$ cat src/rtl/hazard_result_tracker_if.sv
// ---------------------------------------------------------------------------
// hazard_result_tracker_if
// Bundles the decode-side inputs and the E/M/W forwarding outputs of the
// hazard_result_tracker so that the forwarding producer can be wired as a
// single port.
//
// Signals:
//   D_A3, D_Tnew, D_link      decode-stage destination, Tnew and link value
//   D_rs, D_rt                decode-stage source registers
//   D_Tuse_rs, D_Tuse_rt      Tuse per source (3 = operand not used)
//   E_result, M_result        ALU result in E, memory read data in M
//   flush                     kill of the D instruction (bubble into E)
//   stall                     hold of PC and D register
//   {E,M,W}_{A3,Tnew,WD}      per-stage forwarding producer values
//   stall_cnt                 stall-cycle counter (HAZARD_STALL_COUNT_EN only)
//
// Modports:
//   master  the surrounding core / testbench (drives decode inputs)
//   slave   the hazard_result_tracker itself
//
// Optional feature macro: HAZARD_STALL_COUNT_EN
// ---------------------------------------------------------------------------
interface hazard_result_tracker_if #(
  parameter int AW = 5,
  parameter int DW = 32,
  parameter int TW = 2
);
  logic [AW-1:0] D_A3;
  logic [TW-1:0] D_Tnew;
  logic [DW-1:0] D_link;
  logic [AW-1:0] D_rs;
  logic [AW-1:0] D_rt;
  logic [TW-1:0] D_Tuse_rs;
  logic [TW-1:0] D_Tuse_rt;
  logic [DW-1:0] E_result;
  logic [DW-1:0] M_result;
  logic          flush;
  logic          stall;
  logic [AW-1:0] E_A3;
  logic [TW-1:0] E_Tnew;
  logic [DW-1:0] E_WD;
  logic [AW-1:0] M_A3;
  logic [TW-1:0] M_Tnew;
  logic [DW-1:0] M_WD;
  logic [AW-1:0] W_A3;
  logic [TW-1:0] W_Tnew;
  logic [DW-1:0] W_WD;
`ifdef HAZARD_STALL_COUNT_EN
  logic [DW-1:0] stall_cnt;
`endif

  modport master (
    output D_A3, D_Tnew, D_link, D_rs, D_rt, D_Tuse_rs, D_Tuse_rt,
           E_result, M_result, flush,
    input  stall, E_A3, E_Tnew, E_WD, M_A3, M_Tnew, M_WD, W_A3, W_Tnew, W_WD
`ifdef HAZARD_STALL_COUNT_EN
    , input stall_cnt
`endif
  );

  modport slave (
    input  D_A3, D_Tnew, D_link, D_rs, D_rt, D_Tuse_rs, D_Tuse_rt,
           E_result, M_result, flush,
    output stall, E_A3, E_Tnew, E_WD, M_A3, M_Tnew, M_WD, W_A3, W_Tnew, W_WD
`ifdef HAZARD_STALL_COUNT_EN
    , output stall_cnt
`endif
  );
endinterface

$ cat src/rtl/hazard_result_tracker.sv
// ---------------------------------------------------------------------------
// hazard_result_tracker
// Producer side of the forwarding network of a 5-stage MIPS32 core. Tracks
// the destination register (A3), cycles-until-ready (Tnew) and write data
// (WD) of the instructions in E, M and W, and raises the D-stage stall when
// a source operand is needed (Tuse) before an in-flight producer has it.
//
// Ports:
//   clk    rising-edge clock
//   reset  asynchronous active-low reset
//   bus    hazard_result_tracker_if.slave (decode inputs, stage outputs,
//          stall, optional stall_cnt)
//
// Internal stage naming: _p0 = E, _p1 = M, _p2 = W.
//
// Optional feature macro: HAZARD_STALL_COUNT_EN
//   Adds bus.stall_cnt, a wrapping DW-bit count of cycles with stall==1.
// ---------------------------------------------------------------------------
module hazard_result_tracker #(
  parameter int AW = 5,
  parameter int DW = 32,
  parameter int TW = 2
) (
  input logic                   clk,
  input logic                   reset,
  hazard_result_tracker_if.slave bus
);

  // Tnew counts down by one per stage and stays at 0 once the value exists.
  function automatic logic [TW-1:0] f_tnew_dec(input logic [TW-1:0] t);
    return (t == '0) ? '0 : t - TW'(1);
  endfunction

  // One source against one producer. $0 never matches; Tuse==3 can never
  // be below a real Tnew, so unused operands drop out naturally.
  function automatic logic f_hit(input logic [AW-1:0] src,
                                 input logic [TW-1:0] tuse,
                                 input logic [AW-1:0] a3,
                                 input logic [TW-1:0] tnew);
    return (src != '0) && (a3 == src) && (tuse < tnew);
  endfunction

  logic [AW-1:0] r_a3_p0;
  logic [TW-1:0] r_tnew_p0;
  logic [DW-1:0] r_link_p0;
  logic [AW-1:0] r_a3_p1;
  logic [TW-1:0] r_tnew_p1;
  logic [DW-1:0] r_wd_p1;
  logic [AW-1:0] r_a3_p2;
  logic [TW-1:0] r_tnew_p2;
  logic [DW-1:0] r_wd_p2;
  logic          w_stall;
  logic          w_bubble;

  always_comb begin
    w_stall = 1'b0;
    if (f_hit(bus.D_rs, bus.D_Tuse_rs, r_a3_p0, r_tnew_p0) ||
        f_hit(bus.D_rs, bus.D_Tuse_rs, r_a3_p1, r_tnew_p1) ||
        f_hit(bus.D_rt, bus.D_Tuse_rt, r_a3_p0, r_tnew_p0) ||
        f_hit(bus.D_rt, bus.D_Tuse_rt, r_a3_p1, r_tnew_p1)) begin
      w_stall = 1'b1;
    end
  end

  assign w_bubble = w_stall | bus.flush;

  // ---- D -> E (p0) ----
  always_ff @(posedge clk or negedge reset) begin
    if (!reset) begin
      r_a3_p0   <= '0;
      r_tnew_p0 <= '0;
      r_link_p0 <= '0;
    end else if (w_bubble) begin
      r_a3_p0   <= '0;
      r_tnew_p0 <= '0;
      r_link_p0 <= '0;
    end else begin
      r_a3_p0   <= bus.D_A3;
      // A non-writing instruction is tracked as already ready.
      r_tnew_p0 <= (bus.D_A3 == '0) ? '0 : bus.D_Tnew;
      r_link_p0 <= bus.D_link;
    end
  end

  // ---- E (p0) -> M (p1), never held by stall ----
  always_ff @(posedge clk or negedge reset) begin
    if (!reset) begin
      r_a3_p1   <= '0;
      r_tnew_p1 <= '0;
      r_wd_p1   <= '0;
    end else begin
      r_a3_p1   <= r_a3_p0;
      r_tnew_p1 <= f_tnew_dec(r_tnew_p0);
      r_wd_p1   <= (r_tnew_p0 == '0) ? r_link_p0 : bus.E_result;
    end
  end

  // ---- M (p1) -> W (p2) ----
  always_ff @(posedge clk or negedge reset) begin
    if (!reset) begin
      r_a3_p2   <= '0;
      r_tnew_p2 <= '0;
      r_wd_p2   <= '0;
    end else begin
      r_a3_p2   <= r_a3_p1;
      r_tnew_p2 <= f_tnew_dec(r_tnew_p1);
      r_wd_p2   <= (r_tnew_p1 == '0) ? r_wd_p1 : bus.M_result;
    end
  end

`ifdef HAZARD_STALL_COUNT_EN
  logic [DW-1:0] r_stall_cnt;

  always_ff @(posedge clk or negedge reset) begin
    if (!reset) begin
      r_stall_cnt <= '0;
    end else if (w_stall) begin
      r_stall_cnt <= r_stall_cnt + DW'(1);
    end
  end

  assign bus.stall_cnt = r_stall_cnt;
`endif

  assign bus.stall  = w_stall;
  assign bus.E_A3   = r_a3_p0;
  assign bus.E_Tnew = r_tnew_p0;
  assign bus.E_WD   = r_link_p0;
  assign bus.M_A3   = r_a3_p1;
  assign bus.M_Tnew = r_tnew_p1;
  assign bus.M_WD   = r_wd_p1;
  assign bus.W_A3   = r_a3_p2;
  assign bus.W_Tnew = r_tnew_p2;
  assign bus.W_WD   = r_wd_p2;

endmodule

$ cat src/flat_wrapper.sv
// flat-port wrapper written by rule: the top's interface ports become plain ports
module hazard_result_tracker_flat 
#(
  parameter int AW = 5,
  parameter int DW = 32,
  parameter int TW = 2
)
  (clk, reset, bus_D_A3, bus_D_Tnew, bus_D_link, bus_D_rs, bus_D_rt, bus_D_Tuse_rs, bus_D_Tuse_rt, bus_E_result, bus_M_result, bus_flush, bus_stall, bus_E_A3, bus_E_Tnew, bus_E_WD, bus_M_A3, bus_M_Tnew, bus_M_WD, bus_W_A3, bus_W_Tnew, bus_W_WD);
  hazard_result_tracker_if #(.AW(AW), .DW(DW), .TW(TW)) bus_i ();
  input logic clk;
  input logic reset;
  input wire logic [$bits(bus_i.D_A3)-1:0] bus_D_A3;
  input wire logic [$bits(bus_i.D_Tnew)-1:0] bus_D_Tnew;
  input wire logic [$bits(bus_i.D_link)-1:0] bus_D_link;
  input wire logic [$bits(bus_i.D_rs)-1:0] bus_D_rs;
  input wire logic [$bits(bus_i.D_rt)-1:0] bus_D_rt;
  input wire logic [$bits(bus_i.D_Tuse_rs)-1:0] bus_D_Tuse_rs;
  input wire logic [$bits(bus_i.D_Tuse_rt)-1:0] bus_D_Tuse_rt;
  input wire logic [$bits(bus_i.E_result)-1:0] bus_E_result;
  input wire logic [$bits(bus_i.M_result)-1:0] bus_M_result;
  input wire logic [$bits(bus_i.flush)-1:0] bus_flush;
  output wire logic [$bits(bus_i.stall)-1:0] bus_stall;
  output wire logic [$bits(bus_i.E_A3)-1:0] bus_E_A3;
  output wire logic [$bits(bus_i.E_Tnew)-1:0] bus_E_Tnew;
  output wire logic [$bits(bus_i.E_WD)-1:0] bus_E_WD;
  output wire logic [$bits(bus_i.M_A3)-1:0] bus_M_A3;
  output wire logic [$bits(bus_i.M_Tnew)-1:0] bus_M_Tnew;
  output wire logic [$bits(bus_i.M_WD)-1:0] bus_M_WD;
  output wire logic [$bits(bus_i.W_A3)-1:0] bus_W_A3;
  output wire logic [$bits(bus_i.W_Tnew)-1:0] bus_W_Tnew;
  output wire logic [$bits(bus_i.W_WD)-1:0] bus_W_WD;
  assign bus_i.D_A3 = bus_D_A3;
  assign bus_i.D_Tnew = bus_D_Tnew;
  assign bus_i.D_link = bus_D_link;
  assign bus_i.D_rs = bus_D_rs;
  assign bus_i.D_rt = bus_D_rt;
  assign bus_i.D_Tuse_rs = bus_D_Tuse_rs;
  assign bus_i.D_Tuse_rt = bus_D_Tuse_rt;
  assign bus_i.E_result = bus_E_result;
  assign bus_i.M_result = bus_M_result;
  assign bus_i.flush = bus_flush;
  assign bus_stall = bus_i.stall;
  assign bus_E_A3 = bus_i.E_A3;
  assign bus_E_Tnew = bus_i.E_Tnew;
  assign bus_E_WD = bus_i.E_WD;
  assign bus_M_A3 = bus_i.M_A3;
  assign bus_M_Tnew = bus_i.M_Tnew;
  assign bus_M_WD = bus_i.M_WD;
  assign bus_W_A3 = bus_i.W_A3;
  assign bus_W_Tnew = bus_i.W_Tnew;
  assign bus_W_WD = bus_i.W_WD;
  hazard_result_tracker #(.AW(AW), .DW(DW), .TW(TW)) u_core (.clk(clk), .reset(reset), .bus(bus_i));
endmodule
$ cat config.mk
export PLATFORM = asap7
export DESIGN_NAME = hazard_result_tracker_flat
export DESIGN_NICKNAME = d
export VERILOG_FILES = /design/src/rtl/hazard_result_tracker_if.sv /design/src/rtl/hazard_result_tracker.sv /design/src/flat_wrapper.sv
export SDC_FILE = /design/constraint.sdc
export NUM_CORES = 1
export LEC_CHECK = 0
export ABC_AREA = 1
export ABC_CLOCK_PERIOD_IN_PS = 410
export BUFFER_PORTS_ARGS = -buffer_cell BUFx2_ASAP7_75t_R
export CORE_MARGIN = 1
export CORE_UTILIZATION = 55
export CORNER = BC
export CTS_CLUSTER_DIAMETER = 30
export DETAILED_ROUTE_END_ITERATION = 8
export PLACE_DENSITY = 0.88
export SYNTH_ARGS = -nofsm -noshare
export SYNTH_HDL_FRONTEND = slang
export SYNTH_SLANG_ARGS = --single-unit
$ cat constraint.sdc
# times in ps, capacitances in fF
create_clock -name clk -period 410 [get_ports clk]
set_input_delay 20.5 -clock clk [delete_from_list [all_inputs] [get_ports clk]]
set_output_delay 20.5 -clock clk [all_outputs]
set_load 0.5 [all_outputs]
==> results of run 1 <==
logic make-up after synthesis:
logic type / Yosys count
AOI/OAI and AO/OA: 67
xor gates and xnor gates: 19
buffers and inverters: 187
DFF: 117
other: 1
and+or+nand+nor: 151
worst paths after layout:
| path | endpoint | start |
|---|---|---|
| worst min register to register | u_core.bus.W_A3[1] | u_core.bus.M_A3[1] |
| min in group asynchronous | u_core.bus.E_WD[0] | reset |
| max in group asynchronous | u_core.bus.W_WD[17] | reset |
| worst max register to register | u_core.bus.E_WD[24] | u_core.bus.M_Tnew[1] |
| worst max-delay path | bus_stall | u_core.bus.M_Tnew[1] |
| worst min-delay path | u_core.bus.E_A3[0] | bus_D_A3[0] |
layer usage:
layer  track usage [%]  up-vias  part of all wire [%]
M7                   0        -                     0
M6                   0        0                     0
M5               6.326        0                   7.0
M4               5.297      202                    12
M3               31.60      755                    54
M2               26.19     4070                    27
M1                   -     2802                     -
state kept, by name, indices dropped and copies added (netlist names):
register / cells
u_core.bus.E_WD: 32
u_core.bus.M_WD: 32
u_core.bus.W_WD: 32
u_core.bus.E_A3: 5
u_core.bus.M_A3: 5
u_core.bus.W_A3: 5
u_core.bus.E_Tnew: 2
u_core.bus.M_Tnew: 2
u_core.bus.W_Tnew: 2
stage by stage:
step           utilization, %  instances
3_5_place_dp            72.09        960
5_1_grt                 90.85       1290
2_1_floorplan               -        658
4_1_cts                 85.93       1193
6_report                90.85       1290
3_3_place_gp            72.09        960
worst max-delay path: cells and delay by family (launching register included):
kind	cells	cell delay, ps
AO/OA/AOI/OAI	1	11
buffers and inverters	2	59
flip-flops	1	49
AND/OR/NAND/NOR	6	93
layout make-up:
| class | count | share of cell area (%) |
|---|---|---|
| Sequential cell | 117 | 33.97 |
| Multi-Input combinational cell | 237 | 20.45 |
| Tap cell | 88 | 1.966 |
| Clock buffer | 23 | 3.406 |
| Timing Repair Buffer | 543 | 30.46 |
| Clock inverter | 9 | 0.6031 |
| Tie cell | 117 | 3.920 |
| Inverter | 156 | 5.227 |
layout by cell type, fill, tap and decap left out, types with 4 or more instances in the layout:
cell type | Yosys | layout
TIEHIx1 | 1 | 117
INVx1 | 156 | 156
XOR2x2 | 8 | 8
AO21x1 | 64 | 64
NOR2x1 | 28 | 28
NAND3x1 | 4 | 4
NOR3x2 | 9 | 9
INVx4 | 0 | 5
BUFx10 | 0 | 16
NOR3x1 | 30 | 30
BUFx12 | 0 | 4
XNOR2x2 | 11 | 11
NAND2x1 | 8 | 8
DFFASRHQNx1 | 117 | 117
AND3x1 | 64 | 64
BUFx2 | 22 | 537
BUFx3 | 3 | 7
where the power goes:
| part | total, mW | switching (mW) | internal [mW] |
|---|---|---|---|
| Combinational | 0.307 | 0.136 | 0.171 |
| Sequential | 0.377 | 0.0164 | 0.361 |
| Clock | 0.511 | 0.197 | 0.314 |
| Total | 1.19 | 0.349 | 0.846 |
==> results.yml, run 1 <==
timing:
  max_slew_margin_pct: 27.55
  worstMarginPinSlew_ps: 231.8
  max_freq_mhz: 3233
  layout_setup_ws_ps: 100.7
  slew_viol_final: 0
  fin_worst_skew_ps: 3.212
  setup_tns_ps: 0
  whs_ps: 0.7008
  period_needed_ps: 309.3
  setup_viol: 0
  rsz0062_at_grt: "no"
  hold_viol_final: 0
  min_period_over_period_pct: 75.44
cts:
  clock_latency_ps: 61
  cts_max_level: 4
  cts-root-buf: "BUFx4"
  clk_pin_slew_ps: 11
  cts_setup_buffers: 0
  clockBufferDepth: 2
  cts_tree: "done"
  cts_buffers: 17
  post_cts_resized: 0
  cts_num_sinks: 117
  cts_hold_buf: 201
synthesis:
  synth_xor_area_share_pct: 3.756
  synth_top_cells_by_area: "DFFASRHQNx1 55%, INVx1 8.4%, AND3x1 6.9%"
  synth.top_cell.area_share_pct: 54.67
  yosys.area_share.adder_pct: 0
  yosysWarnings: 1
  syn_avg_cell_area_um2: 0.1497
  synth-main-ff-cell: "DFFASRHQNx1"
  synth.yosys.seq_area_share_pct: 54.67
  synth_most_common_cell: "INVx1"
  synth_comb_area_leader: "simple AND/OR/NAND/NOR gates"
  yosysUniqueCellTypes: 22
  synth-compound-area-share_pct: 7.369
  synthSimpleGateAreaFrac_pct: 21.78
  synth_common_cells: "156 x INVx1, 117 x DFFASRHQNx1, 64 x AND3x1, 64 x AO21x1, 30 x NOR3x1"
  yosysTopAreaCell: "DFFASRHQNx1"
  yosys_register_bits: 117
  async_reset_ff_share_pct: 100.0
  postSynthCellCount: 542
  synth_area_um2: 81.12
status:
  status: "finished clean"
setup_path:
  r2r_slack_ps: 135
  cpPeakStageDelay_ps: 49
  critPathMaxFanout: 38
  critPathKind: "flop to output pin"
  startpoint_type: "flop"
  cp_data_required_time_ps: 390
  cp.arrival_ps: 289
  cp_cell_sequence: "BUFx3 > NOR2x1 > NOR2x1 > NOR2x1 > NAND2x1 > NOR2x1 > OAI21x1 > NAND2x2 > BUFx2"
  rr_worst_depth: 10
  cp_common_cell: "NOR2x1"
  worstSetupEndpointType: "output pin"
  crit_slowest_cell: "DFFASRHQNx1"
drt:
  vias: 7829
  wl_m3_um: 1395
  via_per_inst: 6.069
  ant_nets: 0
  drt_iter0_drc: 207
  drc: 0
  wl_m2_um: 690
  wl_m4_um: 309
  wire_per_inst_um: 1.997
  wl_um: 2576
  dr.pass1.iters: 4
global_routing:
  grt_pass1_vias: 6940
  grt_max_degree: 78
  grt_pass1_wl_um: 3483
  track_usage_pct: 14.20
  overflow: 0
placement:
  placement.io_buffers: 237
  gp_congestion: 0.6005
  preCtsSetupSlack_ps: 140.4
  dp_hpwl_um: 1441
  place_area_um2: 103.6
power_and_ir_drop:
  leakage_nw: 62.01
  power.total_mw: 1.195
  ir_worst_vdd_v: 0.003453
  powerDensity_nw_per_um2: 9151
finish:
  final_cell_area_um2: 130.5
  drive_above_1_share_pct: 50.58
  layout.nets: 1309
  fillers: 456
  num_antenna_cells: 0
  register_area_um2: 44.35
  area_growth_pct: 60.93
  multi_input_area_um2: 26.70
floorplan:
  core-area_um2: 143.7
  die_w_um: 14.14
  dieArea_um2: 200.1
  start_util_pct: 56.45
  fp-row-count: 44
  io-pin-count: 238
  die_h_um: 14.14
run:
  cap_violations: 0
worst_hold_path:
  min_path_cells: 5
  holdCritPathClass: "primary input to flop"
No activity file was read; power rests on OpenSTA's default activity.
==> run 2, diff against run 1 <==
--- a/config.mk
+++ b/config.mk
@@ -6,14 +6,14 @@
 export NUM_CORES = 1
 export LEC_CHECK = 0
 export ABC_AREA = 1
-export ABC_CLOCK_PERIOD_IN_PS = 410
+export ABC_CLOCK_PERIOD_IN_PS = 260
 export BUFFER_PORTS_ARGS = -buffer_cell BUFx2_ASAP7_75t_R
 export CORE_MARGIN = 1
-export CORE_UTILIZATION = 55
+export CORE_UTILIZATION = 46
 export CORNER = BC
 export CTS_CLUSTER_DIAMETER = 30
 export DETAILED_ROUTE_END_ITERATION = 8
-export PLACE_DENSITY = 0.88
+export PLACE_DENSITY = 0.78
 export SYNTH_ARGS = -nofsm -noshare
 export SYNTH_HDL_FRONTEND = slang
 export SYNTH_SLANG_ARGS = --single-unit
==> constraint.sdc (replaced) <==
# times in ps, capacitances in fF
create_clock -name clk -period 260 [get_ports clk]
set_input_delay 13 -clock clk [delete_from_list [all_inputs] [get_ports clk]]
set_output_delay 13 -clock clk [all_outputs]
set_load 0.5 [all_outputs]
==> run 2 against run 1 <==
Sequential power is 57% higher. Sequential share of layout area is 1.0 points lower. Die area is 17% higher. Worst hold slack better by 0.30 ps. Critical path type unchanged.
==> results.yml, run 2 (synthesis gave the netlist of run 1 again) <==
floorplan:
  io-pin-count: 238
  core-area_um2: 171.5
  die_w_um: 15.28
  die_h_um: 15.28
  start_util_pct: 47.31
  dieArea_um2: 233.4
  fp-row-count: 48
setup_path:
  cp.arrival_ps: 234
  crit_cells: 8
  cp_common_cell: "NOR2x1"
  rr_endpoint: "u_core.bus.W_WD[11]"
  cp_data_required_time_ps: 247
  critPathKind: "flop to output pin"
  crit_family: "simple AND/OR/NAND/NOR gates"
  cp_num_buf_inv: 1
  rr_worst_depth: 6
  r2r_start: "u_core.bus.M_Tnew[1]"
  crit_slowest_cell: "DFFASRHQNx1"
  r2r_slack_ps: 18
  critPathMaxFanout: 9
  cp_cell_sequence: "NOR2x1 > NOR2x1 > NOR2x1 > NAND2x1 > NOR2x1 > OAI21x1 > NAND2x2 > BUFx2"
  startpoint_type: "flop"
  worstSetupEndpointType: "output pin"
  cpPeakStageDelay_ps: 60
timing:
  setup_viol: 0
  setup_tns_ps: 0
  fin_worst_skew_ps: 3.797
  rsz0062_at_grt: "no"
  max_freq_mhz: 4045
  worstMarginPinSlew_ps: 102.4
  period_needed_ps: 247.2
  hold_viol_final: 0
  slew_viol_final: 0
  max_slew_margin_pct: 67.99
  min_period_over_period_pct: 95.07
finish:
  layout_commonest_cell: "BUFx2"
  final_cell_mix: "576 x BUFx2, 156 x INVx1, 117 x DFFASRHQNx1, 117 x TIEHIx1"
  num_antenna_cells: 0
  final_cells: 1345
  area_growth_pct: 65.85
  drive_above_1_share_pct: 52.44
  fillers: 713
  layout.nets: 1356
drt:
  drt_iter0_drc: 194
  wire_per_inst_um: 1.830
  vias: 7655
  drc: 0
  wl_um: 2462
  via_per_inst: 5.691
  ant_nets: 0
  dr.pass1.iters: 4
cts:
  cts_max_level: 4
  cts_buffers: 17
  clock_latency_ps: 61
  cts_num_sinks: 117
  cts_tree: "done"
  clockBufferDepth: 2
  clk_pin_slew_ps: 12
  cts-root-buf: "BUFx4"
worst_hold_path:
  hold_path_end: "u_core.bus.W_WD[16]"
  min_path_cells: 5
  min_from: "bus_M_result[16]"
  holdCritPathClass: "primary input to flop"
global_routing:
  grt_pass1_wl_um: 3254
  grt_max_degree: 37
  track_usage_pct: 11.22
  grt_pass1_vias: 6735
  overflow: 0
power_and_ir_drop:
  ir_worst_vdd_v: 0.006017
  powerDensity_nw_per_um2: 14140
  leakage_nw: 64.53
  power.total_mw: 1.903
run:
  cap_violations: 0
placement:
  gp_congestion: 0.5905
  dp_hpwl_um: 1489
  place_inst: 976
  placement.io_buffers: 237
status:
  status: "finished clean"
-- run 2: cell types whose count changed in the layout (fill, tap and decap cells not counted), sizes merged --
cell,before,now
BUF,566,614
INV,165,164
-- run 2: power breakdown --
group | leakage, nW | internal, mW | switching, mW
Sequential | 13.1 | 0.568 | 0.0246
Clock | 4.90 | 0.511 | 0.305
Combinational | 46.6 | 0.280 | 0.214
Total | 64.5 | 1.36 | 0.543
-- run 2: repair_timing --
| action | 4_1_cts | 5_1_grt |
|---|---|---|
| gates resized for setup | 0 | 0 |
| endpoints found under the setup margin | 0 | 0 |
| hold endpoints to repair | 134 | 82 |
| setup buffers | 0 | 0 |
| hold buffers | 203 | 134 |
-- run 2: how the worst max path moves through the flow --
stage	start	slack, ps	to
5_1_grt	u_core.bus.E_Tnew[1]	2	bus_stall
6_report	u_core.bus.E_Tnew[1]	13	bus_stall
3_3_place_gp	u_core.bus.M_Tnew[1]	46	u_core.bus.W_WD[2]
3_5_place_dp	u_core.bus.M_Tnew[1]	42	u_core.bus.W_WD[2]
4_1_cts	u_core.bus.E_Tnew[1]	15	bus_stall
2_1_floorplan	u_core.bus.M_Tnew[1]	75	u_core.bus.E_WD[22]
-- run 2: worst reg2reg max path, stage by stage, from the launching register on --
cell         delay [ps]
DFFASRHQNx1          58
BUFx3                38
AND2x2               39
INVx1                31
BUFx6f               27
AO21x1               21
BUFx2                14
-- run 2: layout make-up --
class                      count  area (um2)  share of cell area [%]
tap                           96       2.799                   2.081
sequential                   117       44.35                   32.96
timing repair buffer         590       43.42                   32.27
inverter                     156       6.823                   5.072
clock inverter                 8      0.7144                  0.5310
clock buffer                  24       4.622                   3.435
tie                          117       5.118                   3.804
multi-input combinational    237       26.70                   19.84
-- run 2: stage by stage --
| step | setup slack, ps | util, % | instance area (um2) | hold slack, ps |
|---|---|---|---|---|
| after global routing | 1.635 | 78.47 | 134.5 | -0.2070 |
| after CTS | 14.86 | 72.77 | 124.8 | -33.73 |
| final | 12.81 | 78.47 | 134.5 | 1.001 |
| after detailed placement | 42.18 | 61.03 | 104.6 | 27.95 |
| after global placement | 45.88 | 61.03 | 104.6 | 27.83 |
| after floorplan | 74.71 | - | 86.20 | -3.904 |
-- run 2: routing by layer --
metal / wire length (um) / GRT usage [%] / vias to the layer above
M3: 1293 / 23.43 / 612
M2: 718 / 22.44 / 3962
M6: 0 / 0 / 0
M5: 184 / 5.666 / 0
M7: 0 / 0 / -
M1: - / - / 2896
M4: 265 / 3.573 / 185
==> run 3, diff against run 2 <==
--- a/config.mk
+++ b/config.mk
@@ -7,13 +7,13 @@
 export LEC_CHECK = 0
 export ABC_AREA = 1
 export ABC_CLOCK_PERIOD_IN_PS = 260
-export BUFFER_PORTS_ARGS = -buffer_cell BUFx2_ASAP7_75t_R
 export CORE_MARGIN = 1
-export CORE_UTILIZATION = 46
+export CORE_UTILIZATION = 55
 export CORNER = BC
 export CTS_CLUSTER_DIAMETER = 30
 export DETAILED_ROUTE_END_ITERATION = 8
-export PLACE_DENSITY = 0.78
+export DONT_BUFFER_PORTS = 1
+export PLACE_DENSITY = 0.76
 export SYNTH_ARGS = -nofsm -noshare
 export SYNTH_HDL_FRONTEND = slang
 export SYNTH_SLANG_ARGS = --single-unit
==> run 3 against run 2 <==
The run now ends with hold timing unresolved. Clock skew rose by 1.6 ps. Maximum frequency is 2.5% lower. Core utilization rose by 3.1 points. Clock power grew 6.3%. Critical path depth is the same. Non-clock buffer count decreased by 242. Die area shrank 14%. Cell count decreased by 19%. Sequential share of layout area is 4.9 points higher. Sequential cell count unchanged. Worst hold slack worse by 26 ps. Count of clock-buffer cells in the layout rose by 4. Critical path type unchanged. Critical endpoint unchanged. Largest cell class unchanged. Largest power group unchanged. Highest routed layer is now M7.
==> results.yml, run 3 (synthesis gave the netlist of run 1 again) <==
drt:
  drt_iter0_drc: 209
  dr.pass1.iters: 4
  ant_nets: 0
  wire_per_inst_um: 1.971
  via_per_inst: 6.061
  vias: 6637
  wl_um: 2158
  drc: 0
power_and_ir_drop:
  power.total_mw: 1.854
  switchingPower_mw: 0.4882
  leakage_nw: 54.50
  power_frac_comb_pct: 21.1
  intPower_mw: 1.365
  clockPowerShare_pct: 46.8
  p_sw_share_pct: 26.33
  pwr-share-seq_pct: 32.1
  ir_worst_vdd_v: 0.006786
  powerDensity_nw_per_um2: 15820
cts:
  clockBufferDepth: 2
  cts_max_level: 4
  clock_latency_ps: 62
  cts_num_sinks: 117
  cts_buffers: 17
  clk_pin_slew_ps: 11
  cts_tree: "done"
  cts-root-buf: "BUFx4"
setup_path:
  startpoint_type: "flop"
  crit_slowest_cell: "DFFASRHQNx1"
  cp.arrival_ps: 241
  cp_data_required_time_ps: 247
  critPathKind: "flop to output pin"
  critPathMaxFanout: 20
  cp_common_cell: "NOR2x1"
  r2r_slack_ps: 29
  cp_num_buf_inv: 1
  worstSetupEndpointType: "output pin"
  cp_cell_sequence: "NOR2x1 > NOR2x1 > NOR2x1 > NAND2x1 > NOR2x1 > OAI21x1 > NAND2x2 > BUFx6f"
  crit_family: "simple AND/OR/NAND/NOR gates"
  cpPeakStageDelay_ps: 59
timing:
  slew_viol_final: 0
  min_period_over_period_pct: 97.51
  setup_viol: 0
  hold_viol_final: 74
  max_freq_mhz: 3945
  period_needed_ps: 253.5
  worstMarginPinSlew_ps: 243.8
  fin_worst_skew_ps: 5.382
  max_slew_margin_pct: 23.82
  whs_ps: -24.59
  layout_setup_ws_ps: 6.485
worst_hold_path:
  holdCritPathClass: "primary input to flop"
global_routing:
  grt_pass1_wl_um: 2689
  grt_pass1_vias: 5386
  grt_max_degree: 118
  track_usage_pct: 10.91
  overflow: 0
finish:
  area_growth_pct: 44.43
  final_cell_area_um2: 117.2
  final_cell_mix: "336 x BUFx2, 156 x INVx1, 117 x DFFASRHQNx1, 117 x TIEHIx1"
  layout_commonest_cell: "BUFx2"
  drive_above_1_share_pct: 41.01
  layout.nets: 1114
  num_antenna_cells: 0
floorplan:
  core-area_um2: 143.7
  die_w_um: 14.14
  io-pin-count: 238
  die_h_um: 14.14
  fp-row-count: 44
  dieArea_um2: 200.1
  start_util_pct: 56.45
placement:
  dp_hpwl_um: 1318
  place_area_um2: 86.55
  preCtsSetupSlack_ps: 57.85
  placement.io_buffers: 0
  gp_congestion: 0.6495
run:
  cap_violations: 0
status:
  violations: "hold timing"
  status: "finished, violations left"
## run 3: cell type report
| cell class | count | area (um2) |
|---|---|---|
| Multi-Input combinational cell | 237 | 26.70 |
| Inverter | 156 | 6.823 |
| Tie cell | 117 | 5.118 |
| Fill cell | 588 | 26.54 |
| Clock buffer | 28 | 5.438 |
| Tap cell | 88 | 2.566 |
| Sequential cell | 117 | 44.35 |
| Clock inverter | 4 | 0.3062 |
| Timing Repair Buffer | 348 | 25.86 |
## run 3: power groups by stage
stage	sequential [mW]	clock, mW	combinational, mW
4_1_cts	0.593	0.865	0.310
5_1_grt	0.596	0.893	0.409
6_report	0.594	0.867	0.392
3_3_place_gp	0.601	0	0.209
3_5_place_dp	0.602	0	0.211
2_1_floorplan	0.597	0	0.206
## run 3: what timing repair did
item / 4_1_cts / 5_1_grt
setup buffers: 0 / 2
hold endpoints to repair: 220 / 111
hold buffers: 153 / 183
setup endpoints to repair: 0 / 1
## run 3: worst paths after layout
check,from,to,depth (start not counted)
max,u_core.bus.M_Tnew[1],bus_stall,8
min,bus_M_result[30],u_core.bus.W_WD[30],3
max reg2reg,u_core.bus.M_Tnew[1],u_core.bus.E_WD[0],11
min reg2reg,u_core.bus.M_A3[1],u_core.bus.W_A3[1],1
max in group asynchronous,reset,u_core.bus.W_WD[0],4
min in group asynchronous,reset,u_core.bus.E_A3[1],4
## run 3: layer usage
metal / GRT usage (%) / wire, um / vias up
M5: 5.885 / 194 / 4
M1: - / - / 2412
M4: 5.156 / 294 / 185
M6: 0 / 0 / 2
M2: 21.50 / 581 / 3388
M3: 21.55 / 1084 / 646
M7: 0 / 3 / -
## run 3: worst min-delay path, stage by stage
cell	delay (ps)
BUFx2	10
AO21x1	14
BUFx2	12
## run 3: per-stage QoR
step	TNS [ps]	hold WS, ps	utilization, %	std cells
floorplan	0	-3.904	-	658
global placement	0	1.760	60.23	725
detailed placement	0	-0.2192	60.23	725
CTS	0	-46.50	72.13	910
global route	-1.329	-27.14	81.53	1095
finish	0	-24.59	81.53	1095
